File: config.mk
export PLATFORM = asap7
export DESIGN_NAME = hazard_controller
export DESIGN_NICKNAME = d
export VERILOG_FILES = /design/src/rtl/hazard_controller.sv
export SDC_FILE = /design/constraint.sdc
export NUM_CORES = 1
export LEC_CHECK = 0
export BUFFER_PORTS_ARGS = -buffer_cell BUFx3_ASAP7_75t_R
export CORE_MARGIN = 1.2
export CORE_UTILIZATION = 57
export CORNER = TC
export DETAILED_ROUTE_END_ITERATION = 8
export PLACE_DENSITY = 0.86
export SETUP_SLACK_MARGIN = 40.0
export SLEW_MARGIN = 20
export SYNTH_ARGS = -nofsm -noshare
export SYNTH_HDL_FRONTEND = slang
export SYNTH_SLANG_ARGS = --single-unit
File: constraint.sdc
# times in ps, capacitances in fF
create_clock -name clk -period 398 [get_ports clk]
set_input_delay 19.9 -clock clk [delete_from_list [all_inputs] [get_ports clk]]
set_output_delay 19.9 -clock clk [all_outputs]
set_load 2 [all_outputs]
File: src/rtl/hazard_controller.sv
// Hazard controller for a five-stage pipeline: operand forwarding, load-use
// stalls, branch flushes, data-memory wait stalls with a sticky timeout, and
// saturating stall/flush performance counters.
module hazard_controller #(
  parameter int unsigned TIMEOUT = 255
) (
  input  logic        clk,
  input  logic        rst,
  input  logic [3:0]  ra1_d,
  input  logic [3:0]  ra2_d,
  input  logic [3:0]  ra1_e,
  input  logic [3:0]  ra2_e,
  input  logic [3:0]  wa_e,
  input  logic [3:0]  wa_m,
  input  logic [3:0]  wa_w,
  input  logic        reg_write_m,
  input  logic        reg_write_w,
  input  logic        mem_reg_e,
  input  logic        branch_taken_e,
  input  logic        mem_req_m,
  input  logic        mem_ready,
  output logic [1:0]  forward_a_e,
  output logic [1:0]  forward_b_e,
  output logic        stall_f,
  output logic        stall_d,
  output logic        stall_e,
  output logic        stall_m,
  output logic        flush_d,
  output logic        flush_e,
  output logic        timeout_err,
  output logic [15:0] stall_cnt,
  output logic [15:0] flush_cnt
);

  typedef enum logic [1:0] {
    RUN      = 2'd0,
    LDSTALL  = 2'd1,
    FLUSH    = 2'd2,
    MEM_WAIT = 2'd3
  } state_e;

  // Pipeline-register control bundle produced by the FSM each cycle.
  typedef struct packed {
    logic stall_f;
    logic stall_d;
    logic stall_e;
    logic stall_m;
    logic flush_d;
    logic flush_e;
  } ctrl_t;

  localparam logic [1:0] FWD_RF  = 2'b00;
  localparam logic [1:0] FWD_WB  = 2'b01;
  localparam logic [1:0] FWD_MEM = 2'b10;
  localparam logic [3:0] REG_PC  = 4'b1111;  // r15 never forwards
  localparam logic [31:0] TO_LIM = TIMEOUT;

  state_e      state_q, state_d;
  logic [31:0] wait_q, wait_d;
  logic        err_q, err_d;
  logic [15:0] stall_cnt_q, stall_cnt_d;
  logic [15:0] flush_cnt_q, flush_cnt_d;
  ctrl_t       ctrl;

  logic        mem_miss;
  logic        load_use;

  // Memory stage wins over write-back so the youngest producer is used.
  function automatic logic [1:0] fwd_sel(
    input logic [3:0] ra,
    input logic       rw_m,
    input logic [3:0] wm,
    input logic       rw_w,
    input logic [3:0] ww
  );
    logic [1:0] sel;
    sel = FWD_RF;
    if (ra != REG_PC) begin
      if (rw_m && (wm == ra))      sel = FWD_MEM;
      else if (rw_w && (ww == ra)) sel = FWD_WB;
    end
    return sel;
  endfunction

  // Forwarding selects, forced to register file while in reset.
  always_comb begin
    forward_a_e = FWD_RF;
    forward_b_e = FWD_RF;
    if (!rst) begin
      forward_a_e = fwd_sel(ra1_e, reg_write_m, wa_m, reg_write_w, wa_w);
      forward_b_e = fwd_sel(ra2_e, reg_write_m, wa_m, reg_write_w, wa_w);
    end
  end

  assign mem_miss = mem_req_m & ~mem_ready;
  assign load_use = mem_reg_e & ((wa_e == ra1_d) | (wa_e == ra2_d));

  // Next-state and control outputs; events are only taken in RUN.
  always_comb begin
    state_d = state_q;
    wait_d  = wait_q;
    err_d   = err_q;
    ctrl    = '0;
    unique case (state_q)
      RUN: begin
        if (mem_miss) begin
          ctrl.stall_f = 1'b1;
          ctrl.stall_d = 1'b1;
          ctrl.stall_e = 1'b1;
          ctrl.stall_m = 1'b1;
          wait_d       = '0;
          state_d      = MEM_WAIT;
        end else if (branch_taken_e) begin
          // A coincident load-use is dropped: the flush kills the consumer.
          ctrl.flush_d = 1'b1;
          ctrl.flush_e = 1'b1;
          state_d      = FLUSH;
        end else if (load_use) begin
          ctrl.stall_f = 1'b1;
          ctrl.stall_d = 1'b1;
          ctrl.flush_e = 1'b1;
          state_d      = LDSTALL;
        end
      end
      LDSTALL: begin
        // Bubble moves forward with every control line idle.
        state_d = RUN;
      end
      FLUSH: begin
        ctrl.flush_d = 1'b1;
        state_d      = RUN;
      end
      MEM_WAIT: begin
        ctrl.stall_f = 1'b1;
        ctrl.stall_d = 1'b1;
        ctrl.stall_e = 1'b1;
        ctrl.stall_m = 1'b1;
        wait_d       = wait_q + 32'd1;
        if (mem_ready) begin
          state_d = RUN;
        end else if (wait_q == TO_LIM) begin
          err_d   = 1'b1;
          state_d = RUN;
        end
      end
      default: state_d = RUN;
    endcase
    if (rst) begin
      ctrl    = '0;
      state_d = RUN;
      wait_d  = '0;
      err_d   = 1'b0;
    end
  end

  // Saturating performance counters driven by the gated control lines.
  always_comb begin
    stall_cnt_d = stall_cnt_q;
    flush_cnt_d = flush_cnt_q;
    if (ctrl.stall_f && (stall_cnt_q != 16'hFFFF)) stall_cnt_d = stall_cnt_q + 16'd1;
    if (ctrl.flush_e && (flush_cnt_q != 16'hFFFF)) flush_cnt_d = flush_cnt_q + 16'd1;
  end

  // State, wait counter, sticky error and counters with synchronous reset.
  always_ff @(posedge clk) begin
    if (rst) begin
      state_q     <= RUN;
      wait_q      <= '0;
      err_q       <= 1'b0;
      stall_cnt_q <= '0;
      flush_cnt_q <= '0;
    end else begin
      state_q     <= state_d;
      wait_q      <= wait_d;
      err_q       <= err_d;
      stall_cnt_q <= stall_cnt_d;
      flush_cnt_q <= flush_cnt_d;
    end
  end

  assign stall_f     = ctrl.stall_f;
  assign stall_d     = ctrl.stall_d;
  assign stall_e     = ctrl.stall_e;
  assign stall_m     = ctrl.stall_m;
  assign flush_d     = ctrl.flush_d;
  assign flush_e     = ctrl.flush_e;
  assign timeout_err = err_q;
  assign stall_cnt   = stall_cnt_q;
  assign flush_cnt   = flush_cnt_q;

endmodule

* Word-level counts from Yosys, hierarchy flattened
Index checks and enable logic that the tools add are counted.
** Word-level totals
- Flip-flop bits (word level) :: 67
- Input port bits :: 36
- Output and inout bits :: 43
- Logic and storage cells :: 69
** Operators by class
- Add/subtract/negate cells :: 3
- Equal/unequal tests :: 17
- Mux-type cells :: 28
- Bitwise gates (word level) :: 4
- Reductions and logical operators :: 12
** Operators by type and width (number)
- one-hot mux 32 bit (2 select lines) :: 1
- adder 16 x 1 -> 16 bit, second input constant :: 2
- adder 32 x 1 -> 32 bit, second input constant :: 1
- == test 32 x 8 -> 1 bit, second input constant :: 1
- two-way mux 2 bit :: 16
- two-way mux 32 bit :: 1
- != test 16 bit, second input constant :: 2
- == test 4 bit :: 6
- != test 4 bit, second input constant :: 3
- one-hot mux 4 bit (2 select lines) :: 1
- logical AND 1 bit :: 6
- two-way mux 1 bit :: 6
- two-way mux 6 bit :: 1
- one-hot mux 2 bit (3 select lines) :: 1
- == test 2 bit, second input constant :: 2
- AND reduction 2 bit :: 2
- != test 3 bit, second input constant :: 1
- AND reduction 3 bit :: 1
- bitwise AND 1 bit :: 2
- == test 2 x 1 -> 1 bit, second input constant :: 1
- zero test 2 bit :: 1
- != test 2 bit, second input constant :: 1
- one-hot mux 1 bit (2 select lines) :: 1
- nonzero test 2 bit :: 1
- 3 further kinds :: 3

* Logic depth before layout (Yosys ltp)
Gate-level depths: netlist (run 1).
- Word-level depth :: 9
- Gate-level depth with buffers :: 9

* Worst setup path after synthesis (run 1)
Ideal clock, no wire load.
- Kind :: register to register
- Start :: register flush_cnt_q[2] (netlist: flush_cnt[2])
- End :: register flush_cnt_q[6] (netlist: flush_cnt[6])
- Setup time :: 20.2 ps
- Arrival time :: 318.7 ps
- Slack :: 59.1 ps
- Stages on the path, launching flop included :: 9
- Buffers on the path :: 2
- Clock period less this slack :: 338.9 ps
- Path through :: DFFHQNx1 -> OR4x1 -> OR5x1 -> OR3x1 -> OA211x2 -> BUFx6f -> BUFx12f -> NAND3x2 -> AND3x2
** On the way
- Word-level cells in the longest chain between the ends :: 2
- Elaborated cells between the ends (all ways) :: 3
- Those cells by class :: add/sub: 1; eq/ne: 1; reduce/logical: 1
** RTL lines
- start: declaration :: RTL line 62 : logic [15:0] flush_cnt_q, flush_cnt_d;
- start signal: assignment :: RTL line 177 : flush_cnt_q <= flush_cnt_d;
- branches (longest 2 deep; another with adder 16 x 1 -> 16 bit)
Parallel ways; which one is timed is not known.
A chain may end at the register's enable or synchronous reset.

* Worst setup path after layout (run 1)
- Start :: register state_q[1]
- End :: register wait_q[20]
** On the way
- Word-level cells in the longest chain between the ends :: 3
- Elaborated cells between the ends (all ways) :: 6
- Those cells by class :: eq/ne: 2; mux: 1; reduce/logical: 3
** RTL lines
- start: declaration :: RTL line 58 : state_e state_q, state_d;
- start signal: assignment :: RTL line 173 : state_q <= state_d;
- == test 2 bit / zero test 2 bit (equally long branches) :: RTL line 104 : unique case (state_q)
- nonzero test 2 bit (no line) / != test 2 bit (equally long branches)
- AND reduction 2 bit (no line)
- end signal: assignment :: RTL line 174 : wait_q <= wait_d;
- end: declaration :: RTL line 59 : logic [31:0] wait_q, wait_d;
Several ways; a longest one is shown, not always the timed one.

==> results of run 1 <==
==> state kept, by name, indices dropped and copies added (netlist names) <==
name and cells:
state_q 2, flush_cnt 16, stall_cnt 16, wait_q 32, timeout_err 1
==> worst register-to-register path: stages, from the launching register on <==
cell,delay [ps]
DFFHQNx1,86
OR2x2,43
OA31x2,45
OR3x1,55
OR3x1,49
XOR2x2,41
AND2x2,19
==> per-stage QoR <==
stage          hold WS (ps)  utilization  setup slack, ps
2_1_floorplan          28.8            -             59.1
3_3_place_gp           51.3        0.675             27.2
3_5_place_dp           52.0        0.675             20.2
4_1_cts               0.771        0.707             46.3
5_1_grt                1.60        0.716             42.0
6_report               4.54        0.716             50.0
==> cells in the mapped netlist, drive strengths merged (8+ instances only) <==
cell / number
DFFHQN: 67
NAND2: 23
OR2: 17
INV: 50
XOR2: 8
OR4: 14
AND4: 11
BUF: 19
NOR2: 10
AO21: 18
OA211: 18
AND3: 41
OR3: 25
AND2: 12
XNOR2: 20
OAI21: 29
OR5: 8
AOI21: 14
==> layer usage <==
layer | track usage | up-vias
M1 | - | 1658
M2 | 0.191 | 2176
M3 | 0.175 | 239
M4 | 0.0269 | 56
M5 | 0.0310 | 0
M6 | 0 | 0
M7 | 0 | -
==> worst paths after layout <==
| path | end | slack [ps] | cells past startpoint |
|---|---|---|---|
| max reg2reg | wait_q[20] | 50 | 6 |
| max | wait_q[20] | 50 | 6 |
| min | flush_cnt[4] | 5 | 4 |
| min reg2reg | wait_q[5] | 52 | 1 |
==> cells by family after synthesis <==
group | after synthesis | synth area share
AO/OA/AOI/OAI | 88 | 0.185
buffers and inverters | 69 | 0.0734
XOR/XNOR | 28 | 0.0825
AND/OR/NAND/NOR | 170 | 0.301
flip-flops | 67 | 0.359
==> report_power, final <==
| part | internal, µW | switching, µW | total, µW |
|---|---|---|---|
| combinational | 30.8 | 26.5 | 57.4 |
| clock | 90.9 | 77.3 | 168 |
| sequential | 199 | 2.36 | 202 |
| total | 321 | 106 | 427 |
==> timing repair <==
item | in CTS | in global routing
setup endpoints to repair | 13 | 5
hold endpoints to repair | 10 | 1
pin swaps | 1 | 0
gates resized for setup | 0 | 1
hold buffers | 6 | 2
setup buffers | 3 | 7
gates cloned | 1 | 0
==> final cells by class <==
cell class                 count  area, µm²
timing repair buffer         101       8.84
tap                           70       2.04
clock inverter                 3      0.248
inverter                      50       2.19
fill                         465       26.1
clock buffer                  13       1.85
sequential                    67       19.5
multi-input combinational    287       31.0
==> flow_metrics.py, run 1 <==
metrics = {
    "outcome": {
        "status": "completed",
    },
    "placement": {
        "placed_cell_area_um2": 62.0,
        "portBuffers": 78,
        "dp_hpwl_um": 792,
        "routabilityCongestion": 0.512,
        "placed_cells": 556,
    },
    "route": {
        "initialDrtViolationCount": 73,
        "vias": 4129,
        "dr.pass1.iters": 4,
        "wirelength_um": 1060,
        "m4_length_um": 105,
        "maxUsedRoutingLayer": "M5",
        "vias_per_cell": 6.99,
        "drtAntennaViolNets": 0,
        "m3WireLength_um": 524,
        "wl_m2_um": 383,
        "drc": 0,
        "avgRoutedWirePerCell_um": 1.80,
    },
    "grt": {
        "grt_pass1_wl_um": 1740,
        "grt_usage": 0.0870,
        "grt_pass1_vias": 3888,
        "grt_max_degree": 19,
        "overflow": 0,
    },
    "synthesis": {
        "synthDistinctLibCells": 31,
        "synth.yosys.seq_area_share": 0.359,
        "postSynthCellCount": 422,
        "syn_area_per_cell_um2": 0.129,
        "synth_top_area_share": 0.359,
        "async_flop_share": 0,
        "ys_warn_count": 1,
        "synth_top_flop_cell": "DFFHQNx1",
        "syn-num-nets": 458,
        "synth_area_leaders": "DFFHQNx1, AND3x1, OAI21x1",
        "netlist_area_um2": 54.4,
        "synth_top_cell_by_area": "DFFHQNx1",
        "synth_seq_cells": 67,
    },
    "critical_path": {
        "crit_top_cell": "OR3x1",
        "cp_slowest_cell": "DFFHQNx1",
        "path_buf_inv": 0,
        "path_delay_family": "simple AND/OR/NAND/NOR gates",
        "worstSetupPathType": "reg2reg",
        "crit_chain": "OR2x2 -> OA31x2 -> OR3x1 -> OR3x1 -> XOR2x2 -> AND2x2",
        "worstSetupStartpointType": "flip-flop",
        "worstPathMaxFanout": 11,
        "worstReg2RegStart": "state_q[1]",
        "critPathArrivalTime_ps": 402,
        "crit_required_ps": 452,
        "crit_start": "state_q[1]",
        "cp-end-kind": "flip-flop",
        "slowest_delay_ps": 86,
    },
    "sta": {
        "fin_crit_ps": 348,
        "slew_headroom": 0.666,
        "setup_tns_ps": 0,
        "worst_pin_slew_ps": 107,
        "finalCritPeriodShare": 0.874,
        "rsz0062_at_grt": "no",
        "hold_viol": 0,
        "skew_ps": 6.48,
        "finalMaxSlewViolations": 0,
        "setup_violations": 0,
        "clock.fmax_mhz": 2870,
    },
    "hold_path": {
        "min-delay-start": "rst",
        "min_path_type": "in2reg",
    },
    "cells_and_area": {
        "mostFrequentLayoutCell": "BUFx3",
        "layout_common_cells": "BUFx3, DFFHQNx1, INVx1",
        "area_growth_syn_to_layout_pct": 20.8,
        "final_area_um2": 65.7,
        "finalNetCount": 552,
        "fin_cells": 591,
        "layout-drive-gt1-share": 0.393,
        "diodes": 0,
    },
    "clock_tree": {
        "clockBufferDepth": 2,
        "h-tree-depth": 3,
        "cts_made_buffers": 9,
        "cts_sinks": 67,
        "clk_latency_ps": 65,
        "cts_tree": "done",
        "path_clk_slew_ps": 38,
        "cts-root-buf": "BUFx2",
    },
    "job": {
        "cap_viol_max_count": 0,
    },
    "floorplan": {
        "rows": 35,
        "die_x_um": 12.2,
        "core_area_um2": 91.9,
        "die_height_um": 12.2,
        "ios": 79,
        "initial_core_util": 0.593,
        "fp.dieArea_um2": 148,
    },
    "power": {
        "leakagePower_uw": 0.0646,
        "power_uw": 427,
        "peakVddDrop_mv": 2.15,
        "power_density_nw_per_um2": 6500,
    },
}
Note: power is estimated with default switching activity, not from simulation.
==> inputs of run 2 (changes only) <==
Settings changed: CORE_MARGIN 1.2 to 0.5.
==> run 2 against run 1 <==
Routed wire length is 6.6% lower. Clock-buffer cell count is 1 higher. Largest power group unchanged. Clock power is 14% lower. Critical endpoint is now flush_cnt[0]. Power is 6.1% lower. Die area is 22% lower. Highest routed layer unchanged. Global-route usage is 2.3 points higher. Sequential power hardly changed.
==> flow_metrics.py, run 2 (same netlist as run 1, synthesis figures left out) <==
metrics = {
    "outcome": {
        "status": "completed",
    },
    "clock_tree": {
        "clockBufferDepth": 2,
        "cts-root-buf": "BUFx2",
        "cts_made_buffers": 9,
        "cts_tree": "done",
        "h-tree-depth": 3,
        "path_clk_slew_ps": 36,
        "cts_sinks": 67,
        "clk_latency_ps": 65,
    },
    "route": {
        "avgRoutedWirePerCell_um": 1.69,
        "vias_per_cell": 7.05,
        "vias": 4143,
        "initialDrtViolationCount": 99,
        "drc": 0,
        "wirelength_um": 992,
        "dr.pass1.iters": 4,
        "drtAntennaViolNets": 0,
    },
    "sta": {
        "hold_viol": 0,
        "finalMaxSlewViolations": 0,
        "skew_ps": 6.61,
        "rsz0062_at_grt": "no",
        "slew_headroom": 0.730,
        "worst_pin_slew_ps": 86.3,
        "setup_violations": 0,
        "holdWs_ps": 6.27,
        "fin_crit_ps": 353,
        "finalCritPeriodShare": 0.887,
        "setup_tns_ps": 0,
        "clock.fmax_mhz": 2830,
    },
    "cells_and_area": {
        "multiInputGateArea_um2": 31.0,
        "fillers": 477,
        "post-route-util": 0.688,
        "diodes": 0,
        "layout_common_cells": "BUFx3, DFFHQNx1, INVx1",
        "finalNetCount": 547,
        "top_register": "wait_q",
        "largest_reg_flops": 32,
        "mostFrequentLayoutCell": "BUFx3",
        "regArea_um2": 19.5,
        "area_growth_syn_to_layout_pct": 19.5,
        "layout-drive-gt1-share": 0.390,
    },
    "grt": {
        "grt_pass1_vias": 3825,
        "grt_max_degree": 19,
        "grt_usage": 0.110,
        "overflow": 0,
        "grt_pass1_wl_um": 1630,
    },
    "critical_path": {
        "cp-end-kind": "flip-flop",
        "regToRegEndpoint": "flush_cnt[0]",
        "critPathArrivalTime_ps": 407,
        "worstPathMaxFanout": 6,
        "worstSetupStartpointType": "flip-flop",
        "worst_r2r_path_depth": 7,
        "r2r_slack_ps": 45,
        "worstSetupPathType": "reg2reg",
        "worstReg2RegStart": "flush_cnt[2]",
        "crit_required_ps": 452,
    },
    "job": {
        "cap_viol_max_count": 0,
    },
    "placement": {
        "portBuffers": 78,
        "routabilityCongestion": 0.534,
        "dp_hpwl_um": 731,
    },
    "power": {
        "peakVddDrop_mv": 2.12,
        "power_density_nw_per_um2": 6170,
        "leakagePower_uw": 0.0634,
    },
    "floorplan": {
        "die_height_um": 10.8,
        "die_x_um": 10.8,
        "initial_core_util": 0.576,
        "fp.dieArea_um2": 116,
        "rows": 36,
        "ios": 79,
        "core_area_um2": 94.5,
    },
    "hold_path": {
        "min-delay-start": "rst",
        "min_to": "stall_cnt[6]",
        "min_path_type": "in2reg",
        "min_path_cells": 4,
    },
}
[run 2: changes by cell type in the layout (fill, tap and decap cells not counted)]
cell	previous run	this run
BUFx2	17	16
INVx5	1	0
BUFx4f	1	2
BUFx3	91	88
BUFx24	2	1
AO21x2	1	2
AO21x1	17	16
[run 2: power breakdown]
part           internal, µW  switching (µW)
Sequential              200            2.21
Clock                  71.4            72.5
Combinational          29.4            26.3
[run 2: worst max-delay path by stage]
stage / slack (ps) / endpoint / start / cells past startpoint
floorplan: 59 / flush_cnt[6] / flush_cnt[2] / 8
global placement: 28 / flush_cnt[6] / flush_cnt[0] / 6
detailed placement: 19 / flush_cnt[6] / flush_cnt[2] / 6
CTS: 48 / stall_cnt[0] / state_q[1] / 6
global route: 41 / flush_cnt[14] / flush_cnt[0] / 7
finish: 45 / flush_cnt[0] / flush_cnt[2] / 7
[run 2: timing repair]
action,in CTS,in global routing
setup buffers,2,4
hold endpoints to repair,9,0
hold buffers,6,0
gates cloned,1,0
gates resized for setup,0,2
endpoints found under the setup margin,15,4
pin swaps,1,0
[run 2: worst max-delay path: stages, from the launching register on]
cell and delay [ps]:
DFFHQNx1 70, OR4x1 52, OR5x1 58, OR3x1 36
OA211x2 50, BUFx6f 27, XNOR2x2 30, AND2x2 19
[run 2: stage by stage]
step | cell area (µm²) | std cells | setup slack, ps | power (µW)
detailed placement | 62.1 | 559 | 19.0 | 263
CTS | 64.7 | 584 | 48.2 | 401
global placement | 62.1 | 559 | 27.9 | 262
floorplan | 54.4 | 422 | 59.1 | 249
global route | 65.0 | 588 | 41.1 | 411
finish | 65.0 | 588 | 44.9 | 401
[run 2: cell type report]
cell class              count  share of cell area
clock buffers              14              0.0247
clock inverters             2             0.00224
inverters                  50              0.0336
multi-input cells         287               0.477
flip-flops and latches     67               0.300
well taps                  72              0.0323
repair buffers             96               0.130
[run 2: metal layers]
layer,routed length (µm),global-route usage,vias up
M2,352,0.247,2184
M5,27,0.0301,0
M4,92,0.0323,55
M7,0,0,-
M3,519,0.225,256
M1,-,-,1648
M6,0,0,0
